### src/rtl/qshift_fifo_fwft.sv
// First-word-fall-through FIFO: non-reset shift-register storage feeding one
// registered head stage, with occupancy count, programmable flags and error pulses.
module qshift_fifo_fwft #(
  parameter int FIFO_WIDTH        = 32,
  parameter int FIFO_DEPTH        = 16,
  parameter int PROG_FULL_THRESH  = 12,
  parameter int PROG_EMPTY_THRESH = 2,
  localparam int CW = $clog2(FIFO_DEPTH + 1)
) (
  input  logic                  i_clk,
  input  logic                  i_rst_n,
  input  logic [FIFO_WIDTH-1:0] i_din,
  input  logic                  i_wr_en,
  input  logic                  i_rd_en,
  output logic [FIFO_WIDTH-1:0] o_dout,
  output logic                  o_valid,
  output logic                  o_empty,
  output logic                  o_full,
  output logic                  o_prog_full,
  output logic                  o_prog_empty,
  output logic [CW-1:0]         o_count,
  output logic                  o_overflow,
  output logic                  o_underflow
);

  localparam int SD = FIFO_DEPTH - 1;
  localparam int AW = (SD > 1) ? $clog2(SD) : 1;
  localparam logic [CW-1:0] FULL_C = CW'(FIFO_DEPTH);
  localparam logic [CW-1:0] PF_C   = CW'(PROG_FULL_THRESH);
  localparam logic [CW-1:0] PE_C   = CW'(PROG_EMPTY_THRESH);
  localparam logic [CW-1:0] ONE_C  = {{(CW-1){1'b0}}, 1'b1};

  if (FIFO_WIDTH < 1) begin : g_bad_width
    $error("qshift_fifo_fwft: FIFO_WIDTH must be >= 1");
  end
  if (FIFO_DEPTH < 2 || FIFO_DEPTH > 256) begin : g_bad_depth
    $error("qshift_fifo_fwft: FIFO_DEPTH must be 2..256");
  end
  if (PROG_FULL_THRESH < 1 || PROG_FULL_THRESH > FIFO_DEPTH) begin : g_bad_pf
    $error("qshift_fifo_fwft: PROG_FULL_THRESH must be 1..FIFO_DEPTH");
  end
  if (PROG_EMPTY_THRESH < 0 || PROG_EMPTY_THRESH > FIFO_DEPTH - 1) begin : g_bad_pe
    $error("qshift_fifo_fwft: PROG_EMPTY_THRESH must be 0..FIFO_DEPTH-1");
  end

  logic [FIFO_WIDTH-1:0] mem_r [SD];
  logic [FIFO_WIDTH-1:0] dout_r;
  logic                  valid_r;
  logic [CW-1:0]         count_r;
  logic                  full_r;
  logic                  prog_full_r;
  logic                  prog_empty_r;
  logic                  overflow_r;
  logic                  underflow_r;

  logic                  rd_acc_s;
  logic                  wr_acc_s;
  logic [CW-1:0]         s_cnt_s;
  logic [CW-1:0]         s_last_s;
  logic                  bypass_s;
  logic                  load_s;
  logic                  shift_s;
  logic [AW-1:0]         rd_addr_s;
  logic [CW-1:0]         count_nxt_s;

  // Accept decode, head-stage load decision and next occupancy
  always_comb begin
    rd_acc_s    = i_rd_en & valid_r;
    wr_acc_s    = i_wr_en & (~full_r | rd_acc_s);
    s_cnt_s     = count_r - {{(CW-1){1'b0}}, valid_r};
    s_last_s    = s_cnt_s - ONE_C;
    bypass_s    = (s_cnt_s == {CW{1'b0}});
    load_s      = (~valid_r | rd_acc_s) & (~bypass_s | wr_acc_s);
    // A bypassed write goes straight to the head and never touches storage
    shift_s     = wr_acc_s & ~(load_s & bypass_s);
    count_nxt_s = count_r + {{(CW-1){1'b0}}, wr_acc_s} - {{(CW-1){1'b0}}, rd_acc_s};
    if (bypass_s) begin
      rd_addr_s = {AW{1'b0}};
    end else begin
      rd_addr_s = s_last_s[AW-1:0];
    end
  end

  // Storage shift array, intentionally not reset so it maps onto SRL primitives
  always_ff @(posedge i_clk) begin
    if (shift_s) begin
      for (int i = SD - 1; i > 0; i--) begin
        mem_r[i] <= mem_r[i-1];
      end
      mem_r[0] <= i_din;
    end
  end

  // Head stage, occupancy, flags and error pulses
  always_ff @(posedge i_clk or negedge i_rst_n) begin
    if (!i_rst_n) begin
      dout_r       <= {FIFO_WIDTH{1'b0}};
      valid_r      <= 1'b0;
      count_r      <= {CW{1'b0}};
      full_r       <= 1'b0;
      prog_full_r  <= 1'b0;
      prog_empty_r <= 1'b1;
      overflow_r   <= 1'b0;
      underflow_r  <= 1'b0;
    end else begin
      if (load_s) begin
        dout_r <= bypass_s ? i_din : mem_r[rd_addr_s];
      end
      valid_r      <= load_s | (valid_r & ~rd_acc_s);
      count_r      <= count_nxt_s;
      full_r       <= (count_nxt_s == FULL_C);
      prog_full_r  <= (count_nxt_s >= PF_C);
      prog_empty_r <= (count_nxt_s <= PE_C);
      overflow_r   <= i_wr_en & full_r & ~rd_acc_s;
      underflow_r  <= i_rd_en & ~valid_r;
    end
  end

  assign o_dout       = dout_r;
  assign o_valid      = valid_r;
  assign o_empty      = ~valid_r;
  assign o_full       = full_r;
  assign o_prog_full  = prog_full_r;
  assign o_prog_empty = prog_empty_r;
  assign o_count      = count_r;
  assign o_overflow   = overflow_r;
  assign o_underflow  = underflow_r;

endmodule

### config.mk
export PLATFORM = asap7
export DESIGN_NAME = qshift_fifo_fwft
export DESIGN_NICKNAME = d
export VERILOG_FILES = /design/src/rtl/qshift_fifo_fwft.sv
export SDC_FILE = /design/constraint.sdc
export NUM_CORES = 1
export LEC_CHECK = 0
export ABC_AREA = 1
export BUFFER_PORTS_ARGS = -buffer_cell BUFx2_ASAP7_75t_R
export CORE_ASPECT_RATIO = 0.6
export CORE_UTILIZATION = 25
export CORNER = WC
export CTS_CLUSTER_DIAMETER = 40
export DETAILED_ROUTE_END_ITERATION = 16
export PLACE_DENSITY = 0.53
export SYNTH_ARGS = -nofsm -noshare
export SYNTH_HDL_FRONTEND = slang
export SYNTH_SLANG_ARGS = --single-unit
### constraint.sdc
# times in ps, capacitances in fF
create_clock -name i_clk -period 960 [get_ports i_clk]
set_input_delay 192 -clock i_clk [delete_from_list [all_inputs] [get_ports i_clk]]
set_output_delay 192 -clock i_clk [all_outputs]
set_load 10 [all_outputs]
Word level (Yosys, flattened, before mapping)
Memories as Yosys holds them, arrays and structs flattened.
Index checks and enable logic that the tools add are counted.
{"block": "op_classes", "n_addsub": 4, "mul": 0, "n_div": 0, "order_cmp": 2, "eq_ne": 1, "shift": 0, "n_mux": 4, "bitwise": 18, "n_reduce_logical": 1}
{"operator": "32-bit 2-to-1 mux", "n": 1}
{"operator": "5-bit by 1-bit subtractor with 5-bit output", "n": 2}
{"operator": "1-bit bitwise AND", "n": 9}
{"operator": "5-bit by 1-bit adder with 5-bit output", "n": 1}
{"operator": "5-bit == test (second input constant)", "n": 1}
{"operator": "5-bit by 4-bit >= comparator with 1-bit output (second input constant)", "n": 1}
{"operator": "5-bit by 2-bit <= comparator with 1-bit output (second input constant)", "n": 1}
{"operator": "5-bit logical NOT", "n": 1}
{"operator": "1-bit NOT", "n": 5}
{"operator": "4-bit 2-to-1 mux", "n": 1}
{"operator": "1-bit OR", "n": 4}
{"operator": "4-bit by 1-bit subtractor with 4-bit output (second input constant)", "n": 1}
{"operator": "1-bit 2-to-1 mux", "n": 2}
{"block": "word_totals", "regBits": 43, "latchBits": 0, "ram_bits": 480, "rom_bits": 0, "in_bits": 36, "memories": 1}
{"name": "mem_r", "depth": 15, "width": 32, "rd": 15, "rd_clocked_by_memory_dff": 0, "write_ports": 15, "line_no": "46", "rtl": "logic [FIFO_WIDTH-1:0] mem_r [SD];"}

Logic depth before layout (Yosys ltp)
Gate-level depths: netlist of the first run.
{"block": "logic_depth", "depth_word": 10, "mapped_depth": 13, "ltp_nobuf": 12}

Least setup slack after synthesis of the first run
No wires, ideal clock.
{"block": "synth_path", "path_kind": "register to register", "startpoint": "register valid_r, in the netlist o_valid", "endpoint": "register full_r, in the netlist o_full", "setup_ps": 33.8, "t_arrival_ps": 681.4, "t_required_ps": 926.2, "path_slack_ps": 244.8, "stages_incl_launch_ff": 14, "cell_sequence": "DFFASRHQNx1 -> BUFx4f -> INVx3 -> NAND2x1 -> AO21x1 -> XOR2x2 -> AND2x2 -> FAx1 -> AND3x1 -> AO21x1 -> XOR2x2 -> NOR2x1 -> AND3x1 -> AND2x2"}
{"block": "synth_via", "elab_chain_len": 6}
{"element": "from (decl)", "line_no": "48", "rtl": "logic valid_r;"}
{"element": "from (signal assigned)", "line_no": "109", "rtl": "valid_r <= load_s | (valid_r & ~rd_acc_s);"}
{"element": "1-bit bitwise AND *", "line_no": "68", "rtl": "rd_acc_s = i_rd_en & valid_r;"}
{"element": "1-bit OR", "line_no": "69", "rtl": "wr_acc_s = i_wr_en & (~full_r | rd_acc_s);"}
{"element": "1-bit bitwise AND", "line_no": "69"}
{"element": "5-bit by 1-bit adder with 5-bit output", "line_no": "76", "rtl": "count_nxt_s = count_r + {{(CW-1){1'b0}}, wr_acc_s} - {{(CW-1){1'b0}}, rd_acc_s};"}
{"element": "5-bit by 1-bit subtractor with 5-bit output *", "line_no": "76"}
{"element": "named net count_nxt_s[3]", "line_no": "64", "rtl": "logic [CW-1:0] count_nxt_s;"}
{"element": "5-bit == test *", "line_no": "111", "rtl": "full_r <= (count_nxt_s == FULL_C);"}
{"element": "to (signal assigned)", "line_no": "111"}
{"element": "to (decl)", "line_no": "50", "rtl": "logic full_r;"}
Mark *: on every way through the listed nets, which the timed path passes. The rest lies on a longest branch.
A chain may end at the register's enable or synchronous reset.

Final worst setup path of the first run
{"block": "layout_path", "startpoint": "register valid_r, in the netlist o_valid", "endpoint": "register dout_r[1], in the netlist o_dout[1]"}
{"block": "layout_via", "elab_chain_len": 5}
{"element": "5-bit by 1-bit subtractor with 5-bit output or 1-bit bitwise AND (tied branches)", "line_no": "70, 68"}
{"element": "4-bit by 1-bit subtractor with 4-bit output (tied with other cells)", "line_no": "71", "rtl": "s_last_s = s_cnt_s - ONE_C;"}
{"element": "4-bit 2-to-1 mux (tied with other cells)", "line_no": "77", "rtl": "if (bypass_s) begin"}
{"element": "memory read 15 x 32 bit or 1-bit OR (tied branches)"}
{"element": "32-bit 2-to-1 mux or 1-bit bitwise AND (tied branches)", "line_no": "107, 73"}
{"element": "to (signal assigned)", "line_no": "97", "rtl": "dout_r <= {FIFO_WIDTH{1'b0}};"}
{"element": "to (signal assigned)", "line_no": "107", "rtl": "dout_r <= bypass_s ? i_din : mem_r[rd_addr_s];"}
{"element": "to (decl)", "line_no": "47", "rtl": "logic [FIFO_WIDTH-1:0] dout_r;"}
Parallel ways exist; a longest one is shown, timed or not.

==> metrics, run 1 <==
endpoints failing setup 0; Distinct cells, synth 32; switching share of power 43.2%; Tot GR Track Use 5.63%; max cap viols 0; die area 1720 µm²; Fin Clk Skew 17.1 ps; register area share after synthesis 40.4%; Ys Warns 2; setup bufs post-CTS 0; DP Worst Slack 216 ps; crit share post-route 78.5%; Slew HR 16.4%; n_diodes 0; Hold-fix buffers, CTS 0; highest metal used M5; H-tree depth 1; cell taking the most area after synthesis DFFHQNx1; Crit Path Category reg -> reg; Post-Syn Area 387 µm²; Starting Density 25.2%; nets@finish 3167; leakage 4190 nW; share of the core filled with cells 26.6%; Clk Latency, worst-skew pair 126 ps; M4 WL post-DR 646 µm; Worst EP arrival 838 ps; Peak Freq 1.33 GHz; max incr delay on CP 142 ps; GP Congestion 0.541; power share of the combinational group 53.2%; CP Capture Type flop; Synth Flop Type DFFHQNx1; largest net degree at the start of global routing 85; layout cell share with drive strength beyond 1 13.5%; clk slew on worst S/H paths 25 ps; flops & latches, synth 523; final slew viol count 0; RSZ-0062 raised after global routing no; clock sink count 523; fillcell total 6645; Synth top area share 36.1%; first-pass GRT wire length 12200 µm; average vias per placed instance 6.91; power share of the sequential group 33.0%; Final HPWL DP 5110 µm; per-cell routed wire length 2.32 µm; synthesis-to-finish area growth 5.64%; internal power 1.88 mW; Final WS setup 207 ps; # rows 112; Hold Path Class reg -> reg; input/output buffers 79; Die Span Y 32.5 µm; I/O pins 80; Num CTS Buffers 29; CTS max path bufs 3; Final Hold Vio Count 0; crit-path cells XNOR2x2 -> BUFx5 -> INVx3 -> NAND2x1 -> NAND2x1 -> OAI21x1 -> OAI21x1 -> OAI21x1 -> NOR2x1 -> OAI21x1; Startpoint Class flop; Routed Antenna Nets 0; post_cts resized 0; vias in the first global route 20600; Total Wirelength 8100 µm; Critical Path RT 1045 ps; top cells by area, synth DFFHQNx1 36%, NOR2x1 12%, OAI21x1 8.8%, AO21x1 8.5%, NAND2x1 7.9%; Power Dens Cells 8100 nW/µm²; Starting DRT DRC Count 527; worst-margin pin slew 268 ps; Slowest-stage cell, CP DFFASRHQNx1; asr flop ratio synth 8.22%; CP delay by family, top buffers and inverters; total global routing overflow 0; post-synthesis cell count 3131; M2 WL 4180 µm; syn_area_per_cell 0.124 µm²; Worst Path Max Fanout 34; Psw 1.43 mW; status finished, final reports clean; M3 routed WL 3160 µm; CTS tree built; Die X 52.8 µm; Bufs and invs on worst path 2; TritonRoute pass-1 iters 4; fin crit period 753 ps; DR vias 24100; clk root buf BUFx16f; clock share of power 13.9%; VDD IR max 4.43 mV; setup_tns 0 ps; Core Box Area 1530 µm²; # DRC 0; Crit path top cell by count OAI21x1
sequential cells by signal, indices dropped and copies added (netlist names):
register and flops:
o_overflow 1, o_full 1, mem_r 480, o_count 5
o_dout 32, o_prog_full 1, o_prog_empty 1, o_valid 1
o_underflow 1
power groups by stage:
stage	clock, mW	combinational (mW)	sequential, mW
after global routing	0.481	1.87	1.11
after floorplan	0	1.55	1.09
after detailed placement	0	1.77	1.11
after CTS	0.465	1.77	1.09
final	0.460	1.76	1.09
after global placement	0	1.77	1.11
through the flow:
step	cell area (µm²)	std cells	total power [mW]	hold slack (ps)
5_1_grt	409	3490	3.46	84.5
3_3_place_gp	393	3437	2.88	96.1
2_1_floorplan	389	3173	2.64	94.4
6_report	409	3490	3.31	94.2
3_5_place_dp	393	3437	2.88	96.1
4_1_cts	409	3490	3.33	78.9
cell usage in the layout (no fill, tap or decap), types with 2 or more instances in the layout:
cell,n
BUFx3,12
AOI22x1,29
AO21x2,3
BUFx16f,3
BUFx4f,5
AOI21x1,138
BUFx6f,14
BUFx5,14
INVx4,3
DFFHQNx1,480
NAND2x1,349
NAND3x1,2
TIEHIx1,43
NAND2x2,2
XOR2x2,8
AND3x1,5
BUFx10,7
INVx2,2
NOR3x1,36
AND2x2,38
AO21x1,373
OA21x2,161
INVx3,11
AOI211x1,6
BUFx2,108
OAI21x1,292
DFFASRHQNx1,43
BUFx24,27
INVx1,387
NOR2x1,543
synth_stat cells, types with 4 or more instances:
cell type / n
AND2x2: 38
AND3x1: 5
AO21x1: 375
AOI211x1: 6
AOI21x1: 138
AOI22x1: 29
BUFx2: 132
BUFx3: 53
BUFx4f: 24
BUFx5: 4
BUFx6f: 5
DFFASRHQNx1: 43
DFFHQNx1: 480
INVx1: 391
INVx2: 4
NAND2x1: 349
NOR2x1: 543
NOR3x1: 36
OA21x2: 161
OAI21x1: 292
XOR2x2: 8
metal layers:
| layer | track usage [%] | up-vias |
|---|---|---|
| M1 | - | 9831 |
| M2 | 16.3 | 13400 |
| M3 | 9.10 | 760 |
| M4 | 1.76 | 96 |
| M5 | 0.573 | 0 |
| M6 | 0 | 0 |
| M7 | 0 | - |
kinds of logic after synthesis:
family / share of synthesized area [%]
AOI/OAI and AO/OA: 27.1
DFF: 40.4
adders and majority gates: 0.0527
and+or+nand+nor: 22.8
xor gates and xnor gates: 0.373
other: 0.0113
buffers and inverters: 9.28
worst register-to-register path: stages, from the launching register on:
cell	delay, ps
DFFASRHQNx1	142
XNOR2x2	92
BUFx5	101
INVx3	171
NAND2x1	65
NAND2x1	22
OAI21x1	26
OAI21x1	22
OAI21x1	27
NOR2x1	27
OAI21x1	20
area by class of cell:
type | instances | area [µm²] | area share (%)
tie cells | 43 | 1.88 | 0.460
clock inverters | 9 | 1.01 | 0.246
inverters | 397 | 17.7 | 4.32
clock buffers | 44 | 14.9 | 3.65
multi-input cells | 1990 | 195 | 47.7
flip-flops and latches | 523 | 156 | 38.2
repair buffers | 146 | 12.5 | 3.04
well taps | 338 | 9.86 | 2.41
final timing paths:
| path | from | to | slack, ps | depth (start not counted) |
|---|---|---|---|---|
| max | o_valid$_DFF_PN0_ | o_dout[1]$_DFFE_PN0P_ | 207 | 10 |
| min | mem_r[13][29]$_DFFE_PP_ | mem_r[14][29]$_DFFE_PP_ | 94 | 2 |
| max reg2reg | o_valid$_DFF_PN0_ | o_dout[1]$_DFFE_PN0P_ | 207 | 10 |
| min reg2reg | mem_r[13][29]$_DFFE_PP_ | mem_r[14][29]$_DFFE_PP_ | 94 | 2 |
| min in group asynchronous | i_rst_n | o_dout[6]$_DFFE_PN0P_ | 113 | 1 |
| max in group asynchronous | i_rst_n | o_dout[0]$_DFFE_PN0P_ | 640 | 2 |
Note: power is estimated with default switching activity, not from simulation.
==> run 2, diff against run 1 <==
Settings changed: ABC_AREA 1 to 0.
Clock period 960 ps to 790 ps, I/O delays scaled along.
==> run 2 against run 1 <==
Net effect:
- maximum frequency increased by 7.9%
- clock skew decreased by 2.0 ps
- combinational power decreased by 27%
- global-route usage increased by 0.98 points
- first-iteration DRC count increased by 62%
- critical endpoint is now mem_r[6][15]$_DFFE_PP_
- largest cell class unchanged
- highest routed layer unchanged
==> metrics, run 2 <==
design area 379 µm²; vias in the first global route 21100; Critical Path RT 889 ps; crit share post-route 88.4%; Clk Latency, worst-skew pair 122 ps; Core Box Area 1430 µm²; post-synthesis cell count 2579; Startpoint Class flop; RSZ-0062 raised after global routing no; Storage cell area 156 µm²; endpoints failing setup 0; clock share of power 19.4%; worst-margin pin slew 313 ps; Die Span Y 31.4 µm; post_cts resized 0; status finished, final reports clean; Final Hold Vio Count 0; GP Congestion 0.553; Crit Path Category reg -> reg; Reg with most FFs mem_r; CTS max path bufs 3; Starting DRT DRC Count 853; Die X 51.1 µm; XOR/XNOR share of the synthesized area 0.444%; Tot GR Track Use 6.61%; post-synthesis adder-cell area fraction 0.129%; switching share of power 37.8%; internal power 1.74 mW; Hold-fix buffers, CTS 0; average vias per placed instance 8.94; number of flip-flops in the largest register 480; largest family of logic cells by synthesized area compound AO/OA/AOI/OAI gates; Psw 1.06 mW; clk slew on worst S/H paths 25 ps; power share of the combinational group 45.6%; max cap viols 0; DR vias 25400; leakage 4260 nW; H-tree depth 1; most common cell after layout, fill and taps aside DFFHQNx1; Ys Warns 2; syn_area_per_cell 0.140 µm²; die area 1610 µm²; placed cell area 364 µm²; Fin Clk Skew 15.2 ps; flops & latches, synth 523; Worst EP arrival 797 ps; n_diodes 0; input/output buffers 79; Hold Path Class in -> reg; Routed Antenna Nets 0; Starting Density 25.3%; synthesis-to-finish area growth 5.00%; power share of the sequential group 35.0%; asr flop ratio synth 8.22%; fillcell total 5977; r2r worst-path depth 7; Final HPWL DP 5920 µm; top cells by area, synth DFFHQNx1 39%, AOI21x1 13%, AND3x1 9.9%, OA21x2 5.3%, DFFASRHQNx1 4.5%; largest net degree at the start of global routing 96; TritonRoute pass-1 iters 4; multi-input logic area 179 µm²; register area share after synthesis 43.3%; most instantiated cells after synthesis 480 x DFFHQNx1, 407 x AND3x1, 392 x AOI21x1; clk root buf BUFx16f; Distinct cells, synth 38; # rows 108; per-cell routed wire length 3.26 µm; clock sink count 523; worst hold path depth 2; Peak Freq 1.43 GHz; total global routing overflow 0; fin crit period 698 ps; cell taking the most area after synthesis DFFHQNx1; nets@finish 2582; Post-Syn Area 361 µm²; # DRC 0; Num CTS Buffers 26; VDD IR max 4.20 mV; Total Wirelength 9230 µm; Worst Path Max Fanout 54; simple logic cell fraction of the synthesized area 19.2%; Synth top area share 38.7%; compound-gate portion of the synthesized area 29.8%; commonest non-fill, non-tap cells in the layout 480 x DFFHQNx1, 407 x AND3x1, 392 x AOI21x1; Slew HR 2.33%; setup bufs post-CTS 0; Synth Flop Type DFFHQNx1; final slew viol count 0; first-pass GRT wire length 13400 µm; CTS tree built; layout cell share with drive strength beyond 1 24.3%; CP Capture Type flop; setup_tns 0 ps; cell with the most instances after synthesis DFFHQNx1; I/O pins 80; Power Dens Cells 7400 nW/µm²
==> run 2: path summary, 6_finish.rpt <==
| path | startpoint | endpoint | slack, ps |
|---|---|---|---|
| max | o_count[1]$_DFF_PN0_ | mem_r[6][15]$_DFFE_PP_ | 92 |
| min | i_din[9] | mem_r[0][9]$_DFFE_PP_ | 68 |
| max reg2reg | o_count[1]$_DFF_PN0_ | mem_r[6][15]$_DFFE_PP_ | 92 |
| min reg2reg | mem_r[14][13]$_DFFE_PP_ | mem_r[14][13]$_DFFE_PP_ | 78 |
| max in group asynchronous | i_rst_n | o_prog_empty$_DFF_PN1_ | 629 |
| min in group asynchronous | i_rst_n | o_prog_full$_DFF_PN0_ | 81 |
==> run 2: metrics by stage <==
stage	utilization, %	total power [mW]	cells	setup WS [ps]	hold WS (ps)
after floorplan	-	2.03	2621	86.2	75.3
after global placement	25.5	2.28	2788	111	77.3
after detailed placement	25.5	2.28	2788	105	77.6
after CTS	26.5	2.82	2836	90.2	54.7
after global routing	26.5	2.90	2836	70.9	59.5
final	26.5	2.81	2836	91.7	68.1
==> run 2: kinds of logic (layout without fill, tap and decap cells) <==
logic type / Yosys count / after routing
compound gates: 930 / 930
other cells: 1 / 43
simple gates: 755 / 755
flops: 523 / 523
xor+xnor: 10 / 10
buf+inv: 357 / 301
fa+ha+maj: 3 / 3
==> run 2: critical path, stage by stage, from the launching register on <==
cell,delay [ps]
DFFASRHQNx1,131
AND4x1,100
AND2x2,56
NAND2x1,14
AO32x2,94
NAND2x2,61
BUFx5,110
OA21x2,66
==> run 2: area by class of cell <==
cell class / instances / share of cell area, %
Sequential cell: 523 / 41.2
Clock inverter: 5 / 0.261
Timing Repair Buffer: 176 / 4.06
Clock buffer: 43 / 3.82
Tie cell: 43 / 0.496
Multi-Input combinational cell: 1698 / 47.2
Inverter: 77 / 0.899
Tap cell: 271 / 2.08
==> run 2: power by group through the flow <==
stage | Sequential, mW | Combinational [mW] | Clock, mW
global placement | 1.00 | 1.28 | 0
global route | 0.994 | 1.34 | 0.568
detailed placement | 1.00 | 1.28 | 0
CTS | 0.983 | 1.28 | 0.551
floorplan | 0.977 | 1.05 | 0
finish | 0.983 | 1.28 | 0.545
==> run 2: per-layer routing <==
layer,vias up,GRT usage (%),wire (µm)
M3,1365,10.2,3560
M1,9186,-,-
M7,-,0,0
M2,14700,20.0,4650
M5,0,0.438,98
M4,94,2.04,922
M6,0,0,0
==> run 3, diff against run 2 <==
Settings changed: CORE_ASPECT_RATIO 0.6 to default, CORE_UTILIZATION 25 to 30, PLACE_DENSITY 0.53 to 0.59.
Clock period 790 ps to 900 ps, I/O delays scaled along.
==> run 3 against run 2 <==
Net effect:
- the run now ends with max-slew violations unresolved
- register-to-register slack improved by 41 ps
- clock-buffer cell count increased by 5
- critical path type unchanged
- hold slack worse by 3.2 ps
- highest routed layer unchanged
- sequential share of layout area rose by 0.36 points
- critical path depth grew 2
- combinational power decreased by 15%
- setup slack improved by 41 ps
==> metrics, run 3 (synthesized netlist as in run 2, its figures left out) <==
Power Dens Cells 6290 nW/µm²; Worst Path Max Fanout 29; Num CTS Buffers 28; post_cts resized 0; CTS max path bufs 3; CTS tree built; max cap viols 0; Peak Freq 1.30 GHz; M4 WL post-DR 703 µm; input/output buffers 79; n_diodes 0; Total Wirelength 8510 µm; VDD IR max 2.63 mV; layout cell share with drive strength beyond 1 23.8%; per-cell routed wire length 2.97 µm; Final HPWL DP 4870 µm; Tot GR Track Use 7.33%; CP delay by family, top compound AO/OA/AOI/OAI gates; Final Hold Vio Count 0; clock sink count 523; Pwr Total 2.37 mW; Bufs and invs on worst path 3; Worst EP arrival 875 ps; Slowest-stage cell, CP DFFASRHQNx1; DR vias 25000; # rows 128; most common cell after layout, fill and taps aside DFFHQNx1; Clk Latency, worst-skew pair 148 ps; vias in the first global route 21700; Starting DRT DRC Count 936; average vias per placed instance 8.71; Startpoint Class flop; Slew HR -14.7%; H-tree depth 1; final slew viol count 32; largest net degree at the start of global routing 106; number of flip-flops in the largest register 480; first-pass GRT wire length 12700 µm; Routed Antenna Nets 0; synthesis-to-finish area growth 4.09%; TritonRoute pass-1 iters 4; fin crit period 767 ps; I/O pins 80; Fin Clk Skew 16.5 ps; Core Box Area 1200 µm²; commonest non-fill, non-tap cells in the layout 480 x DFFHQNx1, 407 x AND3x1, 392 x AOI21x1; clk root buf BUFx8; Hold Path Class in -> reg; M3 routed WL 4040 µm; endpoints failing setup 0; status complete, but fails checks; nets@finish 2562; Starting Density 30.2%; die area 1350 µm²; Reg with most FFs mem_r; max incr delay on CP 161 ps; crit-path cells INVx2 -> OA211x2 -> NOR3x1 -> BUFx6f -> BUFx3 -> AO222x2 -> AO221x1 -> OAI21x1 -> OA21x2; failing checks max-slew violations; M2 WL 3600 µm; setup_tns 0 ps; Critical Path RT 1008 ps; setup bufs post-CTS 0; Hold-fix buffers, CTS 0; Die Span Y 36.7 µm; CP Capture Type flop; worst-margin pin slew 367 ps; total global routing overflow 0; # DRC 0; Crit Path Category reg -> reg; GP Congestion 0.532; clk slew on worst S/H paths 26 ps; leakage 4160 nW; Die X 36.7 µm; RSZ-0062 raised after global routing no; highest metal used M5; crit share post-route 85.2%
[run 3: path summary, 6_finish.rpt]
path                                         start                 endpoint  depth (start not counted)  slack [ps]
hold reg to reg            mem_r[14][16]$_DFFE_PP_  mem_r[14][16]$_DFFE_PP_                          1          77
max in group asynchronous                  i_rst_n    o_dout[5]$_DFFE_PN0P_                          2         619
setup / recovery                 o_valid$_DFF_PN0_   o_dout[13]$_DFFE_PN0P_                          9         133
hold / removal                           i_din[27]   mem_r[0][27]$_DFFE_PP_                          2          65
setup reg to reg                 o_valid$_DFF_PN0_   o_dout[13]$_DFFE_PN0P_                          9         133
min in group asynchronous                  i_rst_n    o_prog_full$_DFF_PN0_                          1          74
[run 3: where the power goes]
group / total, mW / leakage, nW / switching (mW) / internal (mW)
logic: 1.09 / 2200 / 0.609 / 0.477
registers: 0.857 / 1690 / 0.107 / 0.749
clock network: 0.420 / 273 / 0.189 / 0.231
total: 2.37 / 4160 / 0.905 / 1.46
[run 3: routing by layer]
layer | global-route usage [%] | vias to the layer above
M4 | 1.24 | 133
M1 | - | 9148
M7 | 0 | -
M6 | 0 | 0
M3 | 14.3 | 1272
M2 | 19.1 | 14400
M5 | 0.999 | 0
[run 3: metrics by stage]
stage / area, µm² / hold slack [ps] / util, % / worst slack [ps] / std cells
detailed placement: 363 / 77.7 / 30.3 / 159 / 2816
finish: 376 / 64.9 / 31.4 / 133 / 2868
floorplan: 363 / 75.3 / - / 196 / 2621
CTS: 376 / 53.0 / 31.4 / 150 / 2868
global route: 376 / 53.8 / 31.4 / 123 / 2868
global placement: 363 / 76.9 / 30.3 / 157 / 2816
[run 3: cell type report]
class,instances,area [µm²]
fill,5303,822
tap,321,9.36
tie,43,1.88
sequential,523,156
timing repair buffer,154,13.3
clock inverter,4,0.292
inverter,77,3.41
multi-input combinational,1698,179
clock buffer,48,12.6
[run 3: worst register-to-register path, stage by stage (launching register included)]
cell         delay, ps
DFFASRHQNx1        161
INVx2               67
OA211x2            104
NOR3x1              55
BUFx6f              54
BUFx3               76
AO222x2            106
AO221x1             55
OAI21x1             17
OA21x2              33
